$ cat config.mk
export PLATFORM = asap7
export DESIGN_NAME = regfile_write_queue
export DESIGN_NICKNAME = d
export VERILOG_FILES = /design/src/rtl/regfile_write_queue.sv
export SDC_FILE = /design/constraint.sdc
export NUM_CORES = 1
export LEC_CHECK = 0
export ABC_AREA = 1
export BUFFER_PORTS_ARGS = -buffer_cell BUFx2_ASAP7_75t_R
export CORE_MARGIN = 1
export CORE_UTILIZATION = 45
export CORNER = TC
export DETAILED_ROUTE_END_ITERATION = 16
export PLACE_DENSITY = 0.71
export SYNTH_ARGS = -nofsm -noshare
export SYNTH_HDL_FRONTEND = slang
export SYNTH_SLANG_ARGS = --single-unit
$ cat constraint.sdc
# times in ps, capacitances in fF
create_clock -name clk -period 460 [get_ports clk]
set_clock_uncertainty 15 [all_clocks]
set_input_delay 69 -clock clk [delete_from_list [all_inputs] [get_ports clk]]
set_output_delay 69 -clock clk [all_outputs]
set_load 0.5 [all_outputs]
$ cat src/rtl/regfile_write_queue.sv
// Write-back queue in front of the 32-entry register file's single write port.
// It buffers retiring (rd, data) pairs, drains one per cycle and forwards pending writes to decode.
module regfile_write_queue #(
  parameter int XLEN  = 32,
  parameter int DEPTH = 4,
  parameter int AW    = $clog2(DEPTH)
) (
  input  logic            clk,
  input  logic            rst,
  input  logic            in_valid,
  output logic            in_ready,
  input  logic [4:0]      in_rd,
  input  logic [XLEN-1:0] in_data,
  input  logic            wb_stall,
  input  logic            flush,
  output logic            rf_we,
  output logic [4:0]      rf_waddr,
  output logic [XLEN-1:0] rf_wdata,
  input  logic [4:0]      fwd_addr1,
  input  logic [4:0]      fwd_addr2,
  output logic            fwd_hit1,
  output logic [XLEN-1:0] fwd_data1,
  output logic            fwd_hit2,
  output logic [XLEN-1:0] fwd_data2,
  output logic [AW:0]     count
);

  localparam logic [AW:0] FULL_COUNT = (AW+1)'(DEPTH);

  logic [4:0]      rd_mem   [DEPTH];
  logic [XLEN-1:0] data_mem [DEPTH];
  logic [AW-1:0]   wr_ptr;
  logic [AW-1:0]   rd_ptr;
  logic            not_empty;
  logic            pop;
  logic            push;

  assign not_empty = (count != '0);
  assign pop       = not_empty && !wb_stall && !flush;
  assign in_ready  = !flush && ((count < FULL_COUNT) || pop);
  // A write to x0 completes its handshake but never occupies a slot.
  assign push      = in_valid && in_ready && (in_rd != 5'd0);

  assign rf_we    = pop;
  assign rf_waddr = not_empty ? rd_mem[rd_ptr]   : 5'd0;
  assign rf_wdata = not_empty ? data_mem[rd_ptr] : '0;

  // NOTE: sequential state uses non-blocking assignments so every register samples pre-edge values.
  always_ff @(posedge clk or posedge rst) begin
    if (rst) begin
      wr_ptr <= '0;
      rd_ptr <= '0;
      count  <= '0;
    end else if (flush) begin
      wr_ptr <= '0;
      rd_ptr <= '0;
      count  <= '0;
    end else begin
      if (push) wr_ptr <= wr_ptr + 1'b1;
      if (pop)  rd_ptr <= rd_ptr + 1'b1;
      case ({push, pop})
        2'b10:   count <= count + 1'b1;
        2'b01:   count <= count - 1'b1;
        default: count <= count;
      endcase
    end
  end

  // NOTE: the entry storage has no reset; occupancy alone decides which slots are meaningful.
  always_ff @(posedge clk) begin
    if (push) begin
      rd_mem[wr_ptr]   <= in_rd;
      data_mem[wr_ptr] <= in_data;
    end
  end

  // Scan oldest to youngest so a later match overwrites an earlier one.
  // NOTE: every output of this block gets a default first, so no latch is inferred.
  always_comb begin
    logic [AW-1:0] idx;
    idx       = '0;
    fwd_hit1  = 1'b0;
    fwd_data1 = '0;
    fwd_hit2  = 1'b0;
    fwd_data2 = '0;
    for (int i = 0; i < DEPTH; i++) begin
      idx = rd_ptr + AW'(i);
      if ((AW+1)'(i) < count) begin
        if ((fwd_addr1 != 5'd0) && (rd_mem[idx] == fwd_addr1)) begin
          fwd_hit1  = 1'b1;
          fwd_data1 = data_mem[idx];
        end
        if ((fwd_addr2 != 5'd0) && (rd_mem[idx] == fwd_addr2)) begin
          fwd_hit2  = 1'b1;
          fwd_data2 = data_mem[idx];
        end
      end
    end
  end

endmodule
* Word level (Yosys, flattened, before mapping)
Memory sizes are Yosys's and may differ from the RTL's.
Index checks and enable logic that the tools add are counted.
W data, S select, Z words.
** Operators by class
- Muxes and demuxes :: 42
- Reductions and logical operators :: 23
- $add $sub $neg :: 6
- $lt $le $gt $ge :: 5
- Equal/unequal tests :: 10
** Operator list (count)
- $mux W32 :: 17
- $eq A5 B5 Y1 :: 8
- $mux W1 :: 18
- $reduce_bool A5 Y1 :: 3
- $logic_and A1 B1 Y1 :: 13
- $mux W2 :: 4
- $lt A1 B3 Y1 const A :: 2
- $lt A2 B3 Y1 const A :: 2
- $pmux W3 S2 :: 1
- $reduce_bool A3 Y1 :: 2
- $mux W5 :: 1
- $add A2 B1 Y2 const B :: 2
- $add A2 B2 Y2 const B :: 2
- $reduce_bool A2 Y1 :: 2
- $add A3 B1 Y3 const B :: 1
- $lt A3 B3 Y1 const B :: 1
- $mux W3 :: 1
- $sub A3 B1 Y3 const B :: 1
- $eq A2 B1 Y1 const B :: 1
- $eq A2 B2 Y1 const B :: 1
- $logic_not A1 Y1 :: 2
- $logic_or A1 B1 Y1 :: 1
** Word-level totals
- Word-level logic and storage cells :: 91
- Register bits :: 7
- Bits of input ports :: 52
- Bits in writable memories :: 148
- Memories kept :: 2
- Output and inout port bits :: 108
** Memory list
- data_mem :: words 4, bits a word 32, rd ports 4, clocked after memory_dff 0, write ports 1, line 31 : logic [XLEN-1:0] data_mem [DEPTH];
- rd_mem :: words 4, bits a word 5, rd ports 4, clocked after memory_dff 0, write ports 1, line 30 : logic [4:0] rd_mem [DEPTH];

* Depth between registers and ports, before layout
Gate-level depths: netlist of run 1.
An unclocked memory read counts as a cell.
- Depth in word-level cells :: 11
- Mapped depth :: 16

* Least setup slack after synthesis of run 1
No wires, ideal clock.
- Kind :: register -> output
- Start point :: reg rd_ptr[0]
- End point :: out fwd_data1[10]
- Slack :: 31.6 ps
- Arrival time :: 344.4 ps
- Cell stages (with the launch flop) :: 15
- Data required time :: 376.0 ps
- Cell sequence :: DFFASRHQNx1 BUFx6f INVx3 BUFx6f NOR2x1 NOR2x1 NAND2x1 NAND2x1 AOI211x1 NAND3x2 INVx3 BUFx4f NOR2x1 NOR2x1 OAI21x1
** Between the ends
- Word-level cells in the longest chain between the ends :: 11
- Elaborated cells on any way between the ends :: 21
- Classes of those cells :: add/sub (3); eq/ne (4); mux (8); reduce/logical (4); memory (2)
** RTL lines
- start, declared :: line 33 : logic [AW-1:0] rd_ptr;
- start signal, assigned :: line 60 : if (pop) rd_ptr <= rd_ptr + 1'b1;
- parallel branches: the longest is 10 deep, another holds $mem_v2 Z4 W5
- $mux W32 (*) :: line 88 : if ((AW+1)'(i) < count) begin
- end, declared :: line 22 : output logic [XLEN-1:0] fwd_data1,
Every way passes the cells marked *.

* Worst setup path after layout of run 1
- Start point :: reg rd_ptr[0]
- End point :: out fwd_data2[25]
** Between the ends
- Word-level cells in the longest chain between the ends :: 11
- Elaborated cells on any way between the ends :: 21
- Classes of those cells :: add/sub (3); eq/ne (4); mux (8); reduce/logical (4); memory (2)
** RTL lines
- parallel branches: the longest is 10 deep, another holds $mem_v2 Z4 W5
- $mux W32 (*) :: line 88
- end, declared :: line 24 : output logic [XLEN-1:0] fwd_data2,
Marks and branches as above.

==> summary.txt, run 1 <==
Power and ir drop
  • Total power per unit cell area: around 13000 nW/um2
  • Leakage power: 338.3 nW
  • IR drop worst, VDD: just under 6 mV

Clock tree
  • Clk Latency, worst-skew pair: 79 ps
  • Clk pin slew, worst setup/hold paths: ~14 ps
  • Root Driver: BUFx8
  • CTS tree: done
  • Num CTS Buffers: 17
  • CTS sink cnt: 155
  • Deepest clock path buffer count: 2
  • CTS HTree Levels: 4

Critical path
  • Setup crit end kind: output pin
  • Worst EP required: approximately 380 ps
  • Arr. time, crit path: 494 ps
  • Critical path type: reg -> out
  • Top fanout value on the critical path: about 110
  • CP Launch Type: register

Synthesis
  • Seq/Total Area, Yosys: 0.1967
  • Most common library cells after synthesis: NAND2x1, AND2x2, OAI21x1, AO21x1, NOR2x1
  • Cell with the most instances after synthesis: NAND2x1
  • Synth top area share: 0.1853
  • Largest cells by area after synthesis: DFFHQNx1, NAND2x1, OAI21x1, AND2x2, AO21x1
  • Post-Syn Area: 232.8 um2
  • Synth Register Bits: ~160
  • Synth unique cells: 34
  • Yosys warning total: 1
  • Most used DFF post-synth: DFFHQNx1
  • Syn Inst Count: around 2.1k
  • Area leader, netlist: DFFHQNx1
  • Avg Inst Size Synth: 0.1114 um2
  • Asr flop ratio synth: 0.04516

GRT
  • Overflow after GRT: 0
  • Largest net degree at the start of global routing: 109
  • Vias in the first global route: 18.28k
  • First-pass GRT wire length: around 9800 um
  • GR Util All Layers: 0.1259

Timing
  • Final WS setup: -118.1 ps
  • Final hold violations: 0
  • Max Freq: roughly 1700 MHz
  • Worst-Margin Slew: roughly 210 ps
  • Final Cycle Share: 1.257
  • Post-route minimum period: 578.1 ps
  • Rel. slew slack: 0.3461
  • Fin. max-slew vios: 0
  • WHS: between 4 and 5 ps
  • Final setup fails: 98
  • RSZ-0062 raised after global routing: yes

Routing
  • Routed Antenna Nets: 0
  • WL per Instance: 2.473 um
  • DRC Markers: 0
  • DR vias/cell: 7.637
  • DR pass1 iterations: 4
  • Via count of the routed design: 20.01k
  • Initial drt markers: 304
  • Routed WL: between 6000 and 7000 um

Floorplan
  • Die Area: 612.4 um2
  • Core area: 508.3 um2
  • Die H: roughly 25 um
  • Initial Utilization: 0.4581
  • Die extent in x: between 20 and 25 um
  • Site row count: 83
  • IO Pins: 160

Finish
  • Fin nets: 2493
  • Antenna Cells: 0
  • Reg area: 45.81 um2
  • Fin cells: roughly 2.6k
  • Fillcell total: 2430
  • Fin area: 296.6 um2
  • Multi-input combinational cell area: 176.0 um2
  • Fraction of layout cells with a size suffix above 1: 0.4413
  • Area grow syn2layout: 27.36%

Run status
  • Failing checks: setup timing
  • Status: complete, but fails checks

Placement
  • Cells after DPL: 2493
  • DP Area: 261.6 um2
  • Dpl hpwl: 4374 um
  • I/O Buffers: about 160
  • GPL Wtd Cong: 0.5847

Worst hold path
  • Hold WC Path Type: in -> reg

Run
  • Maximum Capacitance Violations: 0
timing repair:
| action | 4_1_cts | 5_1_grt |
|---|---|---|
| hold buffers | 20 | 7 |
| gates cloned | 21 | 3 |
| setup endpoints to repair | 98 | 98 |
| setup buffers | 30 | 16 |
| gates resized for setup | 251 | 110 |
| hold endpoints to repair | 64 | 22 |
| pin swaps | 44 | 90 |
routing by layer:
layer	routed length [um]	track usage	vias to the layer above	part of all wire
M1	-	-	7566	-
M3	3397	0.2784	1270	0.52
M7	0	0	-	0
M2	2144	0.2680	10990	0.33
M4	730	0.02889	183	0.11
M6	0	0	0	0
M5	207	0.03177	0	0.032
final cells by class:
type,count,share of cell area
Timing Repair Buffer,524,0.1937
Clock inverter,11,0.005359
Multi-Input combinational cell,1651,0.5935
Clock buffer,21,0.02193
Inverter,85,0.01372
Tap cell,166,0.01632
Sequential cell,155,0.1545
Tie cell,7,0.001032
power breakdown:
group / internal, mW / leakage, nW / switching, mW / total [mW]
sequential: 0.570 / 34.1 / 0.102 / 0.672
clock: 0.317 / 11.8 / 0.200 / 0.517
combinational: 1.28 / 293 / 1.35 / 2.63
through the flow:
stage	util	setup slack, ps	TNS (ps)	total power [mW]
detailed placement	0.5146	-36.02	-1683	2.954
CTS	0.5694	-108.1	-7198	3.704
global placement	0.5146	-31.74	-1359	2.927
floorplan	-	31.59	0	2.401
finish	0.5835	-118.1	-8171	3.815
global route	0.5835	-131.6	-9337	3.929
cells in the final DEF (no fill, tap or decap), drive strengths merged, types with 4 or more instances in the layout:
cell,count
AOI21,114
AND3,55
NAND3,45
OAI21,215
NOR2,178
NOR3,37
AOI211,33
TIEHI,7
XOR2,9
AO21,187
DFFHQN,148
NAND2,380
DFFASRHQN,7
OR3,4
INV,94
AND2,244
OA21,144
BUF,545
sequential cells by signal, summed over array words and instances, names as in the netlist:
signal	flops
data_mem	128
wr_ptr	2
rd_ptr	2
count	3
rd_mem	20
critical path, cell delays in order (launching register included):
cell	delay, ps
DFFASRHQNx1	58
BUFx3	22
BUFx6f	18
INVx8	10
BUFx6f	21
BUFx24	30
AO21x1	59
AND2x2	26
AOI21x1	18
NOR3x1	22
NOR2x1	16
OAI21x1	14
NAND2x1	18
BUFx3	20
cells by family after synthesis:
family | Yosys count | share of synthesized area
AND/OR/NAND/NOR | 945 | 0.3842
AO/OA/AOI/OAI | 696 | 0.3248
buffers and inverters | 284 | 0.08723
flip-flops | 155 | 0.1967
XOR/XNOR | 10 | 0.006888
other | 1 | 0.0001879
final timing paths:
path	start	endpoint	slack [ps]	cells past startpoint
min in group asynchronous	rst	wr_ptr[0]	20	4
max in group asynchronous	rst	rd_ptr[0]	386	4
hold reg to reg	data_mem[3][12]	data_mem[3][12]	53	2
setup reg to reg	count[2]	data_mem[1][28]	24	8
hold / removal	in_data[2]	data_mem[3][2]	5	2
setup / recovery	rd_ptr[0]	fwd_data2[25]	-118	13
Note: power is estimated with default switching activity, not from simulation.
==> run 2: changes to the inputs <==
--- a/config.mk
+++ b/config.mk
@@ -11,7 +11,7 @@
 export CORE_UTILIZATION = 45
 export CORNER = TC
 export DETAILED_ROUTE_END_ITERATION = 16
-export PLACE_DENSITY = 0.71
+export PLACE_DENSITY = 0.64
 export SYNTH_ARGS = -nofsm -noshare
 export SYNTH_HDL_FRONTEND = slang
 export SYNTH_SLANG_ARGS = --single-unit
==> summary.txt, run 2 (synthesis gave the netlist of run 1 again) <==
Power and ir drop
  • Total power per unit cell area: ~13000 nW/um2
  • Switching portion of total power: 0.4335
  • Clk network pwr share: 0.137
  • Power Internal: 2.023 mW
  • Seq pwr share: 0.187
  • Leakage power: 302.5 nW
  • NetSw: 1.548 mW
  • Power share of the combinational group: 0.675
  • Total Power: approximately 3.6 mW
  • IR drop worst, VDD: 4.726 mV

Timing
  • Rel. slew slack: 0.4490
  • Fin. max-slew vios: 0
  • Final setup fails: 95
  • RSZ-0062 raised after global routing: yes
  • Final Cycle Share: 1.203
  • Worst-Margin Slew: 176.3 ps
  • Final WS setup: -93.53 ps
  • Final hold violations: 0
  • Max Freq: roughly 1800 MHz
  • Post-route minimum period: 553.5 ps

Clock tree
  • Num CTS Buffers: 17
  • Deepest clock path buffer count: 2
  • Clk Latency, worst-skew pair: 80 ps
  • CTS sink cnt: about 160
  • CTS tree: done
  • Clk pin slew, worst setup/hold paths: 12 ps
  • CTS HTree Levels: 4
  • Root Driver: BUFx8

GRT
  • GR Util All Layers: 0.1166
  • Vias in the first global route: about 17k
  • First-pass GRT wire length: 9147 um
  • Largest net degree at the start of global routing: between 70 and 80
  • Overflow after GRT: 0

Routing
  • Via count of the routed design: 19.01k
  • DRC Markers: 0
  • Routed Antenna Nets: 0
  • Routed WL: 5862 um
  • DR vias/cell: 7.333
  • DR pass1 iterations: 4
  • Initial drt markers: 240
  • WL per Instance: 2.261 um

Finish
  • Fin cells: 2593
  • Fraction of layout cells with a size suffix above 1: 0.3988
  • Largest reg by FF count: data_mem
  • Max FFs per register: 128
  • Fin nets: approximately 2.5k
  • Area grow syn2layout: 20.19%
  • Commonest non-fill, non-tap cell in the layout: NAND2x1
  • Antenna Cells: 0
  • Top Registers: data_mem (128), rd_mem (20), count (3)
  • Most frequent cells in the layout: NAND2x1, AND2x2, BUFx3

Floorplan
  • Die Area: slightly above 600 um2
  • Initial Utilization: 0.4581
  • Die extent in x: 24.75 um
  • Die H: 24.75 um
  • Core area: 508.3 um2
  • Site row count: 83
  • IO Pins: 160

Placement
  • Cells after DPL: 2513
  • Pre-CTS setup slack: -19.23 ps
  • I/O Buffers: about 160
  • Dpl hpwl: roughly 4400 um
  • GPL Wtd Cong: 0.6000

Critical path
  • Arr. time, crit path: 470 ps
  • Worst EP required: 376 ps
  • CP Launch Type: register
  • Critical path type: reg -> out
  • Setup crit end kind: output pin
  • Top fanout value on the critical path: 26

Run status
  • Failing checks: setup timing
  • Status: complete, but fails checks

Run
  • Maximum Capacitance Violations: 0

Worst hold path
  • Hold WC Path Type: in -> reg
[run 2: final timing paths]
path                                start         endpoint  slack (ps)  cells after the start
min                            in_data[0]   data_mem[3][0]           5                      2
min reg2reg                data_mem[3][8]   data_mem[3][8]          53                      2
max                             rd_ptr[0]    fwd_data2[19]         -94                     14
min in group asynchronous             rst        wr_ptr[0]          19                      4
max reg2reg                      count[2]  data_mem[1][29]          61                      8
max in group asynchronous             rst        rd_ptr[1]         386                      4
[run 2: final cells by class]
| class | count | area (um2) |
|---|---|---|
| Clock buffer | 24 | 6.619 |
| Clock inverter | 7 | 0.6124 |
| Fill cell | 2751 | 228.4 |
| Inverter | 85 | 3.966 |
| Multi-Input combinational cell | 1652 | 168.6 |
| Sequential cell | 155 | 45.81 |
| Tap cell | 166 | 4.841 |
| Tie cell | 7 | 0.3062 |
| Timing Repair Buffer | 497 | 49.06 |
[run 2: layer usage]
layer / track usage / vias to the layer above / wire [um]
M1: - / 7511 / -
M2: 0.2714 / 10430 / 2259
M3: 0.2473 / 942 / 2953
M4: 0.02018 / 128 / 513
M5: 0.02433 / 0 / 136
M6: 0 / 0 / 0
M7: 0 / - / 0
[run 2: worst max-delay path, stage by stage (launching register included)]
cell         delay [ps]
DFFASRHQNx1          59
BUFx6f               28
BUFx12f              26
AND2x2               30
OA21x2               29
OAI21x1              15
NAND2x1              17
BUFx6f               22
NAND3x2              18
BUFx6f               30
NOR3x1               26
NOR2x1               16
OAI21x1              14
NAND2x1              11
BUFx2                18
[run 2: per-stage QoR]
step	util	cell area, um2	TNS, ps	hold slack (ps)
after CTS	0.5469	278.0	-6918	0.2767
after global placement	0.5184	263.5	-482.3	52.43
after global routing	0.5506	279.8	-7964	1.043
after floorplan	-	233.1	0	47.58
after detailed placement	0.5184	263.5	-720.0	52.15
final	0.5506	279.8	-6191	5.038
[run 2: timing repair]
action                                  4_1_cts  5_1_grt
endpoints found under the setup margin       98       98
gates resized for setup                      71       24
hold buffers                                 36        0
setup buffers                                10        2
cloned                                        1        0
pin swaps                                     8        5
endpoints found under the hold margin       132        0
[run 2: power by group through the flow]
stage	Sequential [mW]	Combinational [mW]	Clock [mW]
after global routing	0.677	2.52	0.509
final	0.669	2.41	0.491
after global placement	0.676	2.29	0
after CTS	0.668	2.39	0.496
after detailed placement	0.678	2.30	0
after floorplan	0.667	1.73	0
==> run 3: changes to the inputs <==
--- a/config.mk
+++ b/config.mk
@@ -10,6 +10,7 @@
 export CORE_MARGIN = 1
 export CORE_UTILIZATION = 45
 export CORNER = TC
+export CTS_BUF_LIST = BUFx16f_ASAP7_75t_R
 export DETAILED_ROUTE_END_ITERATION = 16
 export PLACE_DENSITY = 0.64
 export SYNTH_ARGS = -nofsm -noshare
==> constraint.sdc (replaced) <==
# times in ps, capacitances in fF
create_clock -name clk -period 460 [get_ports clk]
set_clock_uncertainty 15 [all_clocks]
set_input_delay 0 -clock clk [delete_from_list [all_inputs] [get_ports clk]]
set_output_delay 0 -clock clk [all_outputs]
set_load 0.5 [all_outputs]
==> summary.txt, run 3 (synthesis gave the netlist of run 1 again) <==
Finish
  • Top Registers: data_mem (128), rd_mem (20), count (3)
  • Fraction of layout cells with a size suffix above 1: 0.3881
  • Max FFs per register: around 130
  • Antenna Cells: 0
  • Fin nets: about 2.4k
  • Largest reg by FF count: data_mem
  • Most frequent cells in the layout: NAND2x1, BUFx2, AND2x2
  • Commonest non-fill, non-tap cell in the layout: NAND2x1
  • Area grow syn2layout: 17.17%
  • Fin util: 0.5368

Placement
  • I/O Buffers: approximately 160
  • GPL Wtd Cong: just under 0.6
  • Dpl hpwl: between 4000 and 5000 um
  • Pre-CTS setup slack: 17.87 ps

Floorplan
  • Die extent in x: 24.75 um
  • Initial Utilization: 0.4581
  • Die Area: 612.4 um2
  • Core area: 508.3 um2
  • IO Pins: 160
  • Site row count: 83
  • Die H: 24.75 um

Clock tree
  • Clk pin slew, worst setup/hold paths: ~13 ps
  • Deepest clock path buffer count: 2
  • Root Driver: BUFx16f
  • CTS tree: done
  • Clk Latency, worst-skew pair: 63 ps
  • Num CTS Buffers: 17
  • CTS HTree Levels: 4
  • CTS sink cnt: 155

Routing
  • Routed Antenna Nets: 0
  • DR pass1 iterations: 4
  • Via count of the routed design: ~19k
  • DR vias/cell: 7.483
  • Initial drt markers: 273
  • DRC Markers: 0
  • Routed WL: between 6000 and 7000 um
  • WL per Instance: 2.391 um

Worst hold path
  • Hold WC Path Type: in -> reg

Timing
  • Post-route minimum period: 526.0 ps
  • Worst-Margin Slew: 196.9 ps
  • Final hold violations: 0
  • RSZ-0062 raised after global routing: yes
  • Fin. max-slew vios: 0
  • Final Cycle Share: 1.144
  • Final setup fails: 64
  • Rel. slew slack: 0.3846
  • Max Freq: about 1900 MHz
  • Final WS setup: -66.03 ps
  • WHS: 6.872 ps

Power and ir drop
  • Total Power: 3.308 mW
  • Leakage power: 282.8 nW
  • Total power per unit cell area: 12120 nW/um2
  • IR drop worst, VDD: 4.265 mV

Critical path
  • Setup crit end kind: output pin
  • Critical path type: reg -> out
  • Top fanout value on the critical path: 32
  • Worst EP required: between 400 and 500 ps
  • Arr. time, crit path: 511 ps
  • CP Launch Type: register

Run status
  • Status: complete, but fails checks
  • Failing checks: setup timing

Run
  • Maximum Capacitance Violations: 0

GRT
  • GR Util All Layers: 0.1199
  • First-pass GRT wire length: 9357 um
  • Vias in the first global route: 17.41k
  • Largest net degree at the start of global routing: a little over 60
  • Overflow after GRT: 0
run 3: where the power goes:
| group | switching [mW] | internal, mW | total [mW] | leakage (nW) |
|---|---|---|---|---|
| sequential | 0.105 | 0.571 | 0.677 | 34.1 |
| combinational | 1.23 | 0.932 | 2.16 | 238 |
| clock | 0.193 | 0.280 | 0.473 | 10.5 |
run 3: final cells by class:
| type | instances | area (um2) |
|---|---|---|
| Clock inverter | 14 | 1.560 |
| Tap cell | 166 | 4.841 |
| Inverter | 85 | 4.214 |
| Timing Repair Buffer | 469 | 42.50 |
| Sequential cell | 155 | 45.81 |
| Clock buffer | 18 | 5.774 |
| Tie cell | 7 | 0.3062 |
| Fill cell | 2847 | 235.4 |
| Multi-Input combinational cell | 1651 | 167.8 |
run 3: metrics by stage:
stage | area, um2 | instances | TNS [ps]
final | 272.8 | 2565 | -1597
after global placement | 244.3 | 2318 | 0
after detailed placement | 244.3 | 2318 | 0
after floorplan | 233.1 | 2097 | 0
after CTS | 270.8 | 2557 | -339.7
after global routing | 272.8 | 2565 | -1320
run 3: timing repair:
action,in CTS,in global routing
hold endpoints to repair,162,0
hold buffers,179,0
setup buffers,22,5
resized for setup,69,23
pin swaps,16,10
endpoints found under the setup margin,66,66
gates cloned,6,3
run 3: final timing paths:
path                                 from              end  slack [ps]  depth (start not counted)
setup reg to reg                 count[2]  data_mem[3][14]          29                         10
max in group asynchronous             rst        rd_ptr[1]         399                          7
min in group asynchronous             rst         count[2]          10                          7
hold reg to reg            data_mem[3][0]   data_mem[3][0]          53                          2
setup / recovery                rd_ptr[0]     fwd_data1[0]         -66                         12
hold / removal                in_data[18]  data_mem[2][18]           7                          5
run 3: critical path: stages (launching register included):
cell         delay [ps]
DFFASRHQNx1          58
BUFx6f               28
BUFx10               35
NOR2x1               26
OAI21x1              31
AND3x1               33
NOR2x1               15
NAND3x1              19
NOR2x2               23
BUFx12f              25
NAND2x1              45
OAI21x1              21
BUFx2                24
run 3: per-layer routing:
| metal | up-vias | global-route usage | wire length [um] |
|---|---|---|---|
| M7 | - | 0 | 0 |
| M6 | 0 | 0 | 0 |
| M5 | 0 | 0.02539 | 150 |
| M4 | 141 | 0.01905 | 564 |
| M3 | 1041 | 0.2563 | 3128 |
| M2 | 10560 | 0.2779 | 2290 |
| M1 | 7456 | - | - |
